`config.mk`:
```
export PLATFORM = ihp-sg13g2
export DESIGN_NAME = par_skid_buf
export DESIGN_NICKNAME = d
export VERILOG_FILES = /design/src/rtl/fifo_pkg.sv /design/src/rtl/par_skid_buf.sv
export SDC_FILE = /design/constraint.sdc
export NUM_CORES = 1
export LEC_CHECK = 0
export BUFFER_PORTS_ARGS = -buffer_cell sg13g2_buf_4
export CAP_MARGIN = 10
export CORE_UTILIZATION = 40
export CTS_BUF_LIST = sg13g2_buf_2
export CTS_CLUSTER_SIZE = 4
export DETAILED_ROUTE_END_ITERATION = 6
export PLACE_DENSITY_LB_ADDON = 0.05
export SYNTH_ARGS = -nofsm -noshare
export SYNTH_HDL_FRONTEND = slang
export SYNTH_SLANG_ARGS = --single-unit
```
`constraint.sdc`:
```
create_clock -name clk -period 2.6 [get_ports clk]
set_clock_uncertainty 0.05 [all_clocks]
set_input_delay 0.26 -clock clk [delete_from_list [all_inputs] [get_ports clk]]
set_output_delay 0.26 -clock clk [all_outputs]
set_load 0.02 [all_outputs]
```
`src/rtl/fifo_pkg.sv`:
```
// rtl/fifo_pkg.sv - shared types and parity helper for the parity FIFO datapath
package fifo_pkg;

   // Widest payload parity_ok() accepts; narrower payloads are zero-extended,
   // which leaves the XOR reduction unchanged.
   localparam int PAR_MAX_W = 64;

   typedef enum logic [1:0] {
      EMPTY = 2'd0,
      ONE   = 2'd1,
      FULL  = 2'd2
   } buf_state_t;

   // True when data and parity together satisfy the selected parity sense
   // (even_odd=0: even number of ones overall, 1: odd number of ones overall).
   function automatic logic parity_ok(input logic [PAR_MAX_W-1:0] data,
                                      input logic                 parity,
                                      input logic                 even_odd);
      return ((^data) ^ parity) == even_odd;
   endfunction

endpackage

```
`src/rtl/par_skid_buf.sv`:
```
// rtl/par_skid_buf.sv - 2-entry in-order skid buffer with registered full/valid
module par_skid_buf
   import fifo_pkg::*;
#(
   parameter int W = 9
) (
   input  logic         clk,
   input  logic         rst,
   input  logic         wr_en,
   input  logic [W-1:0] wr_data,
   input  logic         rd_en,
   output logic         full,
   output logic         valid,
   output logic [W-1:0] rd_data
);

   buf_state_t   state, state_nxt;
   logic [W-1:0] head, tail;
   logic         load_head_wr, load_tail_wr, load_head_tail;

   // Occupancy state register
   always_ff @(posedge clk) begin
      if (rst) state <= EMPTY;
      else     state <= state_nxt;
   end

   // Next occupancy and which entry each write/read moves into the head slot
   always_comb begin
      state_nxt      = state;
      load_head_wr   = 1'b0;
      load_tail_wr   = 1'b0;
      load_head_tail = 1'b0;
      case (state)
         EMPTY: begin
            if (wr_en) begin
               state_nxt    = ONE;
               load_head_wr = 1'b1;
            end
         end
         ONE: begin
            if (wr_en && rd_en) begin
               load_head_wr = 1'b1;
            end else if (wr_en) begin
               state_nxt    = FULL;
               load_tail_wr = 1'b1;
            end else if (rd_en) begin
               state_nxt = EMPTY;
            end
         end
         FULL: begin
            // Upstream is stalled while full, so only a read can happen here.
            if (rd_en) begin
               state_nxt      = ONE;
               load_head_tail = 1'b1;
            end
         end
         default: state_nxt = EMPTY;
      endcase
   end

   // Entry storage; cleared on reset so the output reads zero until first write
   always_ff @(posedge clk) begin
      if (rst) begin
         head <= '0;
         tail <= '0;
      end else begin
         if (load_head_wr)        head <= wr_data;
         else if (load_head_tail) head <= tail;
         if (load_tail_wr)        tail <= wr_data;
      end
   end

   assign full    = (state == FULL);
   assign valid   = (state != EMPTY);
   assign rd_data = head;

endmodule

```
# [After elaboration in Yosys (flattened, before gate mapping)]
# Index checks and enable logic that the tools add are counted.
[word_totals] regBits=20 inputBits=13 output_inout_bits=11 wordCells=29
[op_classes] n_eq_ne=6 n_mux=15 n_reduce_logical=5
[op_table] cell="$mux W9" count=2
[op_table] cell="$mux W2" count=5
[op_table] cell="$mux W1" count=6
[op_table] cell="$ne A2 B2 Y1 const B" count=3
[op_table] cell="$pmux W2 S3" count=1
[op_table] cell="$reduce_and A4 Y1" count=1
[op_table] cell="$reduce_bool A2 Y1" count=2
[op_table] cell="$ne A3 B3 Y1 const B" count=1
[op_table] cell="$eq A2 B1 Y1 const B" count=1
[op_table] cell="$eq A2 B2 Y1 const B" count=1
[op_table] cell="$logic_not A2 Y1" count=1
[op_table] cell="$pmux W1 S2" count=1
[op_table] cell="$logic_and A1 B1 Y1" count=1

# [Depth between registers and ports, before layout]
# Gate-level depths: netlist (run 1).
[depth] ltp_word=4 mapped_depth=4 mapped_depth_nobuf=3

# [Least setup slack after synthesis (run 1)]
# No wires, ideal clock.
[synth_path] kind="register -> register" from="register state[1]" to="register head[0], in the netlist rd_data[0]" setup_time_ns=0.135 arrival_time_ns=0.666 t_required_ns=2.415 slack_ns=1.748 stages_incl_launch_ff=5 path_buffers=1 synth_period_minus_slack_ns=0.852 path_cell_list="dfrbpq_1 mux2_1 a22oi_1 buf_4 a221oi_1"
[synth_via] elab_chain_cells=3 elab_cells_between_ends=7
[synth_lines] item="start: declaration" line="par_skid_buf.sv:17" rtl="buf_state_t state, state_nxt;"
[synth_lines] item="start signal: assignment" line="par_skid_buf.sv:24" rtl="else state <= state_nxt;"
[synth_lines] item="$eq A2 B1 Y1, or another cell as far along" line="par_skid_buf.sv:33" rtl="case (state)"
[synth_lines] item="$pmux W1 S2 or $mux W1 (tied branches)" line="par_skid_buf.sv:33"
[synth_lines] item="$mux W9 or $reduce_bool A2 Y1 (tied branches)"
[synth_lines] item="end signal: assignment" line="par_skid_buf.sv:67" rtl="if (load_head_wr) head <= wr_data;"
[synth_lines] item="end signal: assignment" line="par_skid_buf.sv:68" rtl="else if (load_head_tail) head <= tail;"
[synth_lines] item="end: declaration" line="par_skid_buf.sv:18" rtl="logic [W-1:0] head, tail;"
# Parallel ways exist; a longest one is shown, timed or not.
# A chain may end at the register's enable or synchronous reset.

# [Final worst setup path (run 1)]
[layout_path] from="register state[1]" to="output full"
[layout_via] elab_chain_cells=1
[layout_lines] item="$eq A2 B2 Y1" line="par_skid_buf.sv:73" rtl="assign full = (state == FULL);"
[layout_lines] item="end: declaration" line="par_skid_buf.sv:12" rtl="output logic full,"
# No other way between the ends.

==> results of run 1 <==
[cell type report]
| class | count | area share [%] |
|---|---|---|
| flip-flops and latches | 20 | 42.4 |
| inverters | 21 | 4.94 |
| multi-input cells | 61 | 27.2 |
| repair buffers | 32 | 17.3 |
| clock buffers | 5 | 1.96 |
| tie cells | 20 | 6.27 |
[sequential cells by signal, summed over array words and instances (netlist names)]
signal and cells:
rd_data 9, tail 9, state 2
[worst max-delay path: cells and delay by family, from the launching register on]
family	cells	cell delay [ns]
buf+inv	1	0.13
flops	1	0.26
simple gates	1	0.17
[report_power, final]
group | internal (W) | switching [W] | total (W)
Combinational | 0.0000368 | 0.0000436 | 0.0000804
Clock | 0.0000382 | 0.0000633 | 0.000102
Sequential | 0.000435 | 0.00000718 | 0.000442
Total | 0.000510 | 0.000114 | 0.000625
[logic make-up after synthesis]
group | after synthesis
other cells | 1
compound gates | 40
simple gates | 20
mux | 1
buf+inv | 28
flops | 20
[layout by cell type (no fill, tap or decap), drive strengths merged]
| cell | count |
|---|---|
| a22oi | 3 |
| or2 | 1 |
| nand3 | 9 |
| nand2 | 1 |
| tiehi | 20 |
| a21oi | 10 |
| dfrbpq | 20 |
| o21ai | 18 |
| inv | 21 |
| nand2b | 2 |
| nand3b | 1 |
| nor2 | 3 |
| buf | 37 |
| a221oi | 9 |
| nor2b | 3 |
| mux2 | 1 |
[through the flow]
step / instance area (sq um) / util (%) / hold slack [ns] / setup WS (ns) / instances
6_report: 2310 / 54.0 / 0.156 / 1.53 / 159
5_1_grt: 2310 / 54.0 / 0.137 / 1.44 / 159
4_1_cts: 2310 / 54.0 / 0.152 / 1.52 / 159
3_5_place_dp: 2270 / 52.9 / 0.245 / 1.45 / 154
3_3_place_gp: 2270 / 52.9 / 0.242 / 1.51 / 154
2_1_floorplan: 1950 / - / 0.237 / 1.75 / 129
[cells in the mapped netlist]
library cell,instances
inv_1,21
dfrbpq_1,20
o21ai_1,18
a21oi_1,10
a221oi_1,9
nand3_1,9
a22oi_1,3
buf_1,3
buf_2,2
nor2_1,2
nor2b_2,2
buf_4,1
buf_8,1
mux2_1,1
nand2_1,1
nand2b_1,1
nand2b_2,1
nand3b_1,1
nor2_2,1
nor2b_1,1
or2_1,1
tiehi,1
[metal layers]
| layer | part of all wire (%) | wire length (um) | GRT usage (%) |
|---|---|---|---|
| Metal5 | 0 | 0 | 0 |
| Metal4 | 0.66 | 23 | 0 |
| Metal3 | 48 | 1680 | 8.77 |
| Metal2 | 51 | 1760 | 12.9 |
[how the worst min path moves through the flow]
| stage | cells past startpoint | slack (ns) | start | end |
|---|---|---|---|---|
| after detailed placement | 2 | 0.25 | tail[1] | tail[1] |
| after floorplan | 2 | 0.24 | tail[0] | tail[0] |
| after CTS | 2 | 0.15 | rst | tail[1] |
| after global routing | 2 | 0.14 | rst | tail[1] |
| final | 2 | 0.16 | rst | tail[1] |
| after global placement | 2 | 0.24 | tail[1] | tail[1] |
==> summary.md, run 1 <==
| Metric | Value |
|---|---|
| Tap Cells | `0` |
| Compound-gate portion of the synthesized area | `between 20% and 30%` |
| Die area | `~10000 sq um` |
| Final Critical Period | `roughly 1.1 ns` |
| DR pass1 iterations | `4` |
| Worst-margin pin slew | `0.182 ns` |
| Synth top area share | `a little over half` |
| Cells along the critical path | `nor2b_1 -> buf_4` |
| Vias in the first global route | `1003` |
| FP Rows | `17` |
| Syn Area/Cell | `16.4 sq um` |
| Fin. Hold Viols | `0` |
| Netlist Area Pre-Place | `1810 sq um` |
| Tcrit/Tclk final | `41.3%` |
| Worst reg2reg path endpoint | `rd_data[6]` |
| Netlist cell types | `22` |
| Syn Inst Count | `110` |
| RSZ-0062 raised after global routing | `false` |
| Clk pin slew, worst setup/hold paths | `0.06 ns` |
| CTS buffer count | `5` |
| Post-DRT Antenna Nets | `0` |
| RD Place Congestion | `0.483` |
| DIE WIDTH | `102 um` |
| Setup bufs post-CTS | `0` |
| Worst vdd ir | `about 0.0012 V` |
| Height of the die | `between 100 and 150 um` |
| Share of post-route cells with drive strength above 1 | `20.1%` |
| Core area | `4290 sq um` |
| Initial DRC Count | `73` |
| P_leak | `about 130 nW` |
| Reg2reg path depth | `4` |
| Yosys warns | `1` |
| Num Clock Sinks | `20` |
| Crit Path Class | `reg2out` |
| Diode count | `0` |
| Via density per instance | `roughly 5.4` |
| Crit path max fanout | `7` |
| First-pass GRT wire length | `6000 um` |
| Post-synthesis xor/xnor area fraction | `0%` |
| Worst endpoint required time | `about 2.3 ns` |
| Routed WL | `about 3500 um` |
| Setup TNS Final | `0 ns` |
| Post-DP HPWL | `2700 um` |
| Ranking of synthesized cells by area | `dfrbpq_1, o21ai_1, a221oi_1` |
| Hold Path Class | `in2reg` |
| Simple-gate share of the synthesized area | `10.7%` |
| Area leader, netlist | `dfrbpq_1` |
| Largest family of logic cells by synthesized area | `compound AO/OA/AOI/OAI gates` |
| Relative slew slack | `92.7%` |
| FF-to-FF setup slack | `1.54 ns` |
| # hold bufs at CTS | `0` |
| Skew-Pair Late Insertion Delay | `0.19 ns` |
| Resize count post-CTS | `0` |
| Max Clk Rate | `931 MHz` |
| Number of buffers added on ports | `23` |
| Total GRT Usage | `~5.3%` |
| Crit path from | `state[1]` |
| Largest net degree at the start of global routing | `9` |
| Post-synthesis mux area share | `1.00%` |
| Multi-input gate area | `630 sq um` |
| Crit path largest cell delay | `0.26 ns` |
| Post-synthesis sequential area ratio | `roughly 54%` |
| CTS H-Tree Depth | `2` |
| FF+latch area | `just under 1000 sq um` |
| DRC viols | `0` |
| Fillers | `259` |
| Startpoint Class | `register` |
| Max-slew violations | `0` |
| TritonCTS clock tree | `built` |
| Ports | `24` |
| Setup crit end | `full` |
| Outcome | `finished, final reports clean` |
| Pwr Total | `0.000625 W` |
| Per-cell routed wire length | `21.8 um` |
| Pwr Density | `270 nW/um^2` |
| WP data arrival | `approximately 0.76 ns` |
| Nets@finish | `about 170` |
| Vias | `about 860` |
| Crit-path slowest cell | `dfrbpq_1` |
| Antenna violations before repair | `0` |
| Initial Utilization | `42.2%` |
| Max Cap Violations | `0` |
| P&R area growth vs syn | `27.9%` |
| #FFs+latches synth | `20` |
| Overflow after GRT | `0` |
| Worst setup EP type | `output pin` |
| Longest Clk Path Bufs | `2` |
| Clock Tree Root | `buf_2` |
| Final setup violation count | `0` |
| Max-fanout violation count | `0` |
| R2r startpoint | `state[1]` |
No activity file was read; power rests on OpenSTA's default activity.
==> run 2, diff against run 1 <==
clock period = 1.1 ns   (was 2.6 ns; I/O delays follow)
==> run 2 against run 1 <==
Via count up 0.12%; first-iteration DRC count is 36% lower; setup slack worse by 1.4 ns; clock-buffer cell count is the same; sequential power rose by 140%; cell count grew 1.3%; global-route usage fell by 0.19 points; clock power grew 140%; wire length shrank 2.3%; die area did not move; critical endpoint is now rd_data[7]; largest cell class unchanged; largest power group unchanged.
==> summary.md, run 2 (same netlist as run 1, synthesis figures left out) <==
| Metric | Value |
|---|---|
| DP Worst Slack | `0.107 ns (-1.34 ns)` |
| CTS H-Tree Depth | `2 (unchanged)` |
| Worst-margin pin slew | `0.182 ns (-0.000427 ns)` |
| Crit path largest cell delay | `0.26 ns (about the same)` |
| Worst vdd ir | `0.00599 V (+380%)` |
| FP Rows | `17 (unchanged)` |
| CTS buffer count | `5 (unchanged)` |
| DIE WIDTH | `102 um (unchanged)` |
| Outcome | `finished, final reports clean` |
| Via density per instance | `5.33 (-1.1%)` |
| P_int | `0.00121 W (+140%)` |
| RSZ-0062 raised after global routing | `false` |
| Share of post-route cells with drive strength above 1 | `21.7% (+1.6 points)` |
| Cells along the critical path | `mux2_1 -> a22oi_1 -> buf_1 -> a221oi_1` |
| Combinational power share | `13.1% (+0.2 points)` |
| Relative slew slack | `92.8% (about the same)` |
| Vias | `858 (+0.12%)` |
| Final setup violation count | `0 (unchanged)` |
| Fillers | `252 (-2.7%)` |
| Clock Tree Root | `buf_2` |
| Max Cap Violations | `0 (unchanged)` |
| Setup TNS Final | `0 ns (unchanged)` |
| Hold Path Class | `in2reg` |
| Height of the die | `102 um (unchanged)` |
| Die area | `10500 sq um (unchanged)` |
| Most common cell after layout, fill and taps aside | `buf_4` |
| Initial Utilization | `42.2% (unchanged)` |
| Worst endpoint required time | `1.12 ns (-1.17 ns)` |
| Diode count | `0 (unchanged)` |
| P_leak | `132 nW (-0.65%)` |
| Reg power frac | `70.2% (-0.6 points)` |
| Post-Layout Cell Count | `161 (+1.3%)` |
| Net Sw Frac | `18.6% (+0.38 points)` |
| Setup ws final | `0.0961 ns (-1.43 ns)` |
| Metal3 Routed Length | `1520 um (-9.1%)` |
| P&R area growth vs syn | `29.5%` |
| Startpoint Class | `register` |
| Most frequent cells in the layout | `buf_4, inv_1, dfrbpq_1, tiehi, o21ai_1` |
| Per-cell routed wire length | `21.0 um (-3.5%)` |
| TritonCTS clock tree | `built` |
| Layout Utilization | `54.6% (+0.68 points)` |
| Tap Cells | `0 (unchanged)` |
| Pwr Density | `635 nW/um^2 (+140%)` |
| Metal2 Wirelength | `1810 um (+2.7%)` |
| Final Critical Period | `1.00 ns` |
| Crit-path slowest cell | `dfrbpq_1` |
| Crit Path Class | `reg2reg` |
| Vias in the first global route | `913 (-9.0%)` |
| Post-DP HPWL | `2610 um (-3.2%)` |
| Ports | `24 (unchanged)` |
| Max-slew violations | `0 (unchanged)` |
| Dpl cells | `155 (+0.65%)` |
| Skew-Pair Late Insertion Delay | `0.19 ns (about the same)` |
| Initial DRC Count | `47 (-36%)` |
| Switch Pwr | `0.000277 W (+140%)` |
| Antenna violations before repair | `0 (unchanged)` |
| Total GRT Usage | `5.09% (-0.19 points)` |
| Largest net degree at the start of global routing | `9 (unchanged)` |
| WP data arrival | `1.02 ns (+0.26 ns)` |
| DR pass1 iterations | `4 (unchanged)` |
| Worst setup EP type | `register` |
| Core area | `4290 sq um (unchanged)` |
| RD Place Congestion | `0.491 (+1.7%)` |
| Clk pin slew, worst setup/hold paths | `0.06 ns (about the same)` |
| Longest Clk Path Bufs | `2 (unchanged)` |
| Routed WL | `3380 um (-2.3%)` |
| Nets@finish | `176 (+1.1%)` |
| Fin. Hold Viols | `0 (unchanged)` |
| Clock network power share | `16.8% (+0.5 points)` |
| Overflow after GRT | `0 (unchanged)` |
| WHS | `0.0354 ns (-0.121 ns)` |
| First-pass GRT wire length | `5650 um (-5.9%)` |
| Max-fanout violation count | `0 (unchanged)` |
| Num Clock Sinks | `20 (unchanged)` |
| Metal4 WL | `48 um (+110%)` |
| DRC viols | `0 (unchanged)` |
| Crit path max fanout | `7 (unchanged)` |
| Number of buffers added on ports | `23 (unchanged)` |
| Setup bufs post-CTS | `0 (unchanged)` |
| Post-DRT Antenna Nets | `0 (unchanged)` |
| Tcrit/Tclk final | `between 90% and 100%` |
| Max Clk Rate | `996 MHz` |
run 2: cell count changes in the layout (fill, tap and decap cells not counted), sizes merged:
cell / previous run / this run
buf: 37 / 38
dlygate4sd3: 0 / 1
run 2: final timing paths:
| path | from | end | slack, ns | cells past startpoint |
|---|---|---|---|---|
| worst max-delay path | state[1] | rd_data[7] | 0.1 | 4 |
| worst min-delay path | wr_data[3] | tail[3] | 0.04 | 3 |
| worst max register to register | state[1] | rd_data[7] | 0.1 | 4 |
| worst min register to register | rd_data[0] | rd_data[0] | 0.26 | 2 |
run 2: timing repair:
item	4_1_cts	5_1_grt
hold buffers	0	1
gates resized for setup	0	1
hold endpoints to repair	0	2
setup endpoints to repair	0	5
run 2: cell type report:
class	instances	area, sq um	area share (%)
clock buffer	5	45.4	1.94
inverter	21	114	4.88
multi-input combinational	61	630	26.9
sequential	20	980	41.8
tie	20	145	6.20
timing repair buffer	34	428	18.3
run 2: metal layers:
layer	track usage [%]	share of wire (%)
Metal3	8.08	45
Metal2	12.9	54
Metal5	0	0
Metal4	0	1.4
run 2: stage by stage:
step           total power, W  area [sq um]
2_1_floorplan         0.00116          1950
3_3_place_gp          0.00125          2280
3_5_place_dp          0.00125          2280
4_1_cts               0.00150          2320
5_1_grt               0.00155          2340
6_report              0.00149          2340
run 2: critical path: cells and delay by family, from the launching register on:
kind	cells	cell delay, ns
DFF	1	0.26
muxes	1	0.20
AOI/OAI and AO/OA	2	0.19
buffers and inverters	1	0.17
run 2: power groups by stage:
stage                     combinational [W]  clock [W]  sequential, W
after floorplan                   0.0000874          0        0.00107
after global placement             0.000193          0        0.00106
after detailed placement           0.000193          0        0.00106
after CTS                          0.000194   0.000260        0.00104
after global routing               0.000216   0.000287        0.00105
final                              0.000194   0.000249        0.00104
==> run 3, diff against run 2 <==
ABC_AREA = 1   (was not set)
==> run 3 against run 2 <==
Critical endpoint is now rd_data[2]; non-clock buffer count did not move; highest routed layer unchanged; worst hold slack improved by 0.032 ns; via count rose by 8.6%; power fell by 1.6%; clock power fell by 2%; die area rose by 2.8%; clock-buffer cell count did not move; combinational power fell by 6%; wire length barely moved; core utilization rose by 1.4 points; sequential power barely moved; first-iteration DRC count rose by 66%.
==> summary.md, run 3 <==
| Metric | Value |
|---|---|
| Outcome | `finished, final reports clean` |
| Antenna violations before repair | `0 (unchanged)` |
| Main synth FF type | `dfrbpq_1` |
| Ports | `24 (unchanged)` |
| FP Rows | `17 (unchanged)` |
| Tcrit/Tclk final | `90.1% (-1.1 points)` |
| Syn Area/Cell | `14.9 sq um (-9.7%)` |
| Worst reg2reg path endpoint | `rd_data[2]` |
| Crit path max fanout | `8 (+1)` |
| Height of the die | `104 um (+1.4%)` |
| Overflow after GRT | `0 (unchanged)` |
| Number of buffers added on ports | `23 (unchanged)` |
| Routed WL | `3380 um (about the same)` |
| Yosys warns | `1 (unchanged)` |
| Synth top area share | `51.9% (-2.2 points)` |
| Tap Cells | `0 (unchanged)` |
| Startpoint Class | `register` |
| Max-fanout violation count | `0 (unchanged)` |
| Hold Path Class | `in2reg` |
| Setup bufs post-CTS | `0 (unchanged)` |
| RSZ-0062 raised after global routing | `false` |
| Clock Tree Root | `buf_2` |
| P_leak | `134 nW (+1.3%)` |
| Initial DRC Count | `78 (+66%)` |
| Cells along the critical path | `nand2_2 -> nand2_2 -> buf_1 -> nand3_1 -> a21oi_2` |
| Total GRT Usage | `4.92% (-0.17 points)` |
| Num Clock Sinks | `20 (unchanged)` |
| DIE WIDTH | `104 um (+1.4%)` |
| Most frequent cells in the layout | `nand3_1, buf_4, inv_1` |
| Setup TNS Final | `0 ns (unchanged)` |
| Relative slew slack | `92.9% (+0.17 points)` |
| Ranking of synthesized cells by area | `dfrbpq_1, nand3_1, a21oi_1` |
| Worst Hold Path EP | `tail[3]` |
| Via density per instance | `5.15 (-3.4%)` |
| Worst setup EP type | `register` |
| Die area | `10800 sq um (+2.8%)` |
| WP data arrival | `1.01 ns (about the same)` |
| DRC viols | `0 (unchanged)` |
| RD Place Congestion | `0.455 (-7.4%)` |
| Fin. Hold Viols | `0 (unchanged)` |
| Top post-synthesis cells by count | `nand3_1, inv_1, dfrbpq_1, a21oi_1` |
| Post-DP HPWL | `2710 um (+3.9%)` |
| Nets@finish | `196 (+11%)` |
| Pwr Density | `596 nW/um^2 (-6.1%)` |
| TritonCTS clock tree | `built` |
| Metal3 GRT Util | `8.69% (+0.60 points)` |
| Fillers | `246 (-2.4%)` |
| FF-to-FF setup slack | `0.11 ns (about the same)` |
| Max-slew violations | `0 (unchanged)` |
| Initial Utilization | `43.1% (+0.89 points)` |
| Final Critical Period | `0.992 ns (-0.0123 ns)` |
| Max Cap Violations | `0 (unchanged)` |
| Final setup violation count | `0 (unchanged)` |
| P&R area growth vs syn | `30.1%` |
| Crit path largest cell delay | `0.23 ns (-0.03 ns)` |
| Share of post-route cells with drive strength above 1 | `23.8% (+2.0 points)` |
| DR pass1 iterations | `4 (unchanged)` |
| #FFs+latches synth | `20 (unchanged)` |
| Post-DRT Antenna Nets | `0 (unchanged)` |
| Core area | `4380 sq um (+2.2%)` |
| Skew-Pair Late Insertion Delay | `0.20 ns (about the same)` |
| Largest net degree at the start of global routing | `9 (unchanged)` |
| WHS | `0.0672 ns (+0.0319 ns)` |
| Area leader, netlist | `dfrbpq_1` |
| CTS buffer count | `5 (unchanged)` |
| R2r startpoint | `state[0]` |
| Metal2 Track Usage GR | `11.2% (-1.7 points)` |
| CP most frequent cell | `nand2_2` |
| Netlist cell types | `19 (-14%)` |
| Crit-path slowest cell | `dfrbpq_1` |
| CTS H-Tree Depth | `2 (unchanged)` |
| Vias in the first global route | `1000 (+9.5%)` |
| Worst vdd ir | `0.00663 V (+11%)` |
| Reg2reg path depth | `5 (+1)` |
| Post-synthesis sequential area ratio | `51.9% (-2.2 points)` |
| Count leader, synth | `nand3_1` |
| Worst-margin pin slew | `0.177 ns (-0.00438 ns)` |
| Crit Path Class | `reg2reg` |
| Clk pin slew, worst setup/hold paths | `0.06 ns (about the same)` |
| GR Util Metal4 | `0.0455% (+0.046 points)` |
| Max Clk Rate | `1010 MHz (+1.2%)` |
| Per-cell routed wire length | `18.7 um (-11%)` |
| Hold path depth | `3 (unchanged)` |
| Netlist Area Pre-Place | `1890 sq um (+4.3%)` |
| GR peak layer | `Metal2` |
| Hold_sp | `wr_data[3]` |
| Worst endpoint required time | `1.12 ns (about the same)` |
| First-pass GRT wire length | `5730 um (+1.4%)` |
| Syn Inst Count | `127 (+15%)` |
| Longest Clk Path Bufs | `2 (unchanged)` |
| Diode count | `0 (unchanged)` |
| Vias | `932 (+8.6%)` |
-- run 3: final cells by class --
type / count / area [sq um] / share of cell area [%]
tie: 20 / 145 / 5.91
inverter: 23 / 129 / 5.25
timing repair buffer: 34 / 426 / 17.4
sequential: 20 / 982 / 40.0
multi-input combinational: 79 / 728 / 29.6
clock buffer: 5 / 45.4 / 1.85
-- run 3: how the worst max path moves through the flow --
stage,from,to,slack (ns),cells past startpoint
floorplan,state[1],rd_data[2],0.17,6
global placement,state[0],rd_data[2],0.14,5
detailed placement,state[1],rd_data[7],0.12,5
CTS,state[1],rd_data[2],0.09,5
global route,state[0],rd_data[4],0.01,5
finish,state[0],rd_data[2],0.11,5
-- run 3: where the power goes --
part	internal, W	total (W)	switching (W)
clock	0.0000905	0.000243	0.000152
sequential	0.00103	0.00104	0.0000117
combinational	0.0000825	0.000183	0.000101
-- run 3: what timing repair did --
item                                    in CTS  in global routing
endpoints found under the setup margin       0                  1
resized for setup                            0                  1
hold endpoints to repair                     1                  0
hold buffers                                 1                  0
-- run 3: metal layers --
layer   vias to the layer above  routed length [um]
Metal1                      521                   -
Metal2                      398                1700
Metal3                       13                1610
Metal4                        0                  65
Metal5                        -                   0
-- run 3: per-stage QoR --
stage               cells  util (%)  instance area [sq um]  total power [W]  setup slack [ns]
floorplan             146         -                   2020          0.00115             0.169
global placement      175      54.6                   2390          0.00123             0.137
detailed placement    175      54.6                   2390          0.00124             0.124
CTS                   181      56.0                   2450          0.00147            0.0895
global route          181      56.0                   2450          0.00153            0.0135
finish                181      56.0                   2450          0.00146             0.108
-- run 3: logic make-up (layout without fill, tap and decap cells) --
group | after synthesis | count (layout) | share of synthesized area, %
AND/OR/NAND/NOR | 51 | 51 | 24.8
AO/OA/AOI/OAI | 28 | 28 | 13.7
buffers and inverters | 27 | 62 | 9.13
flip-flops | 20 | 20 | 51.9
other | 1 | 20 | 0.385
-- run 3: worst max-delay path: cells and delay by family, from the launching register on --
kind | cells | cell delay (ns)
compound gates | 1 | 0.08
buf+inv | 1 | 0.18
flops | 1 | 0.23
simple gates | 3 | 0.32
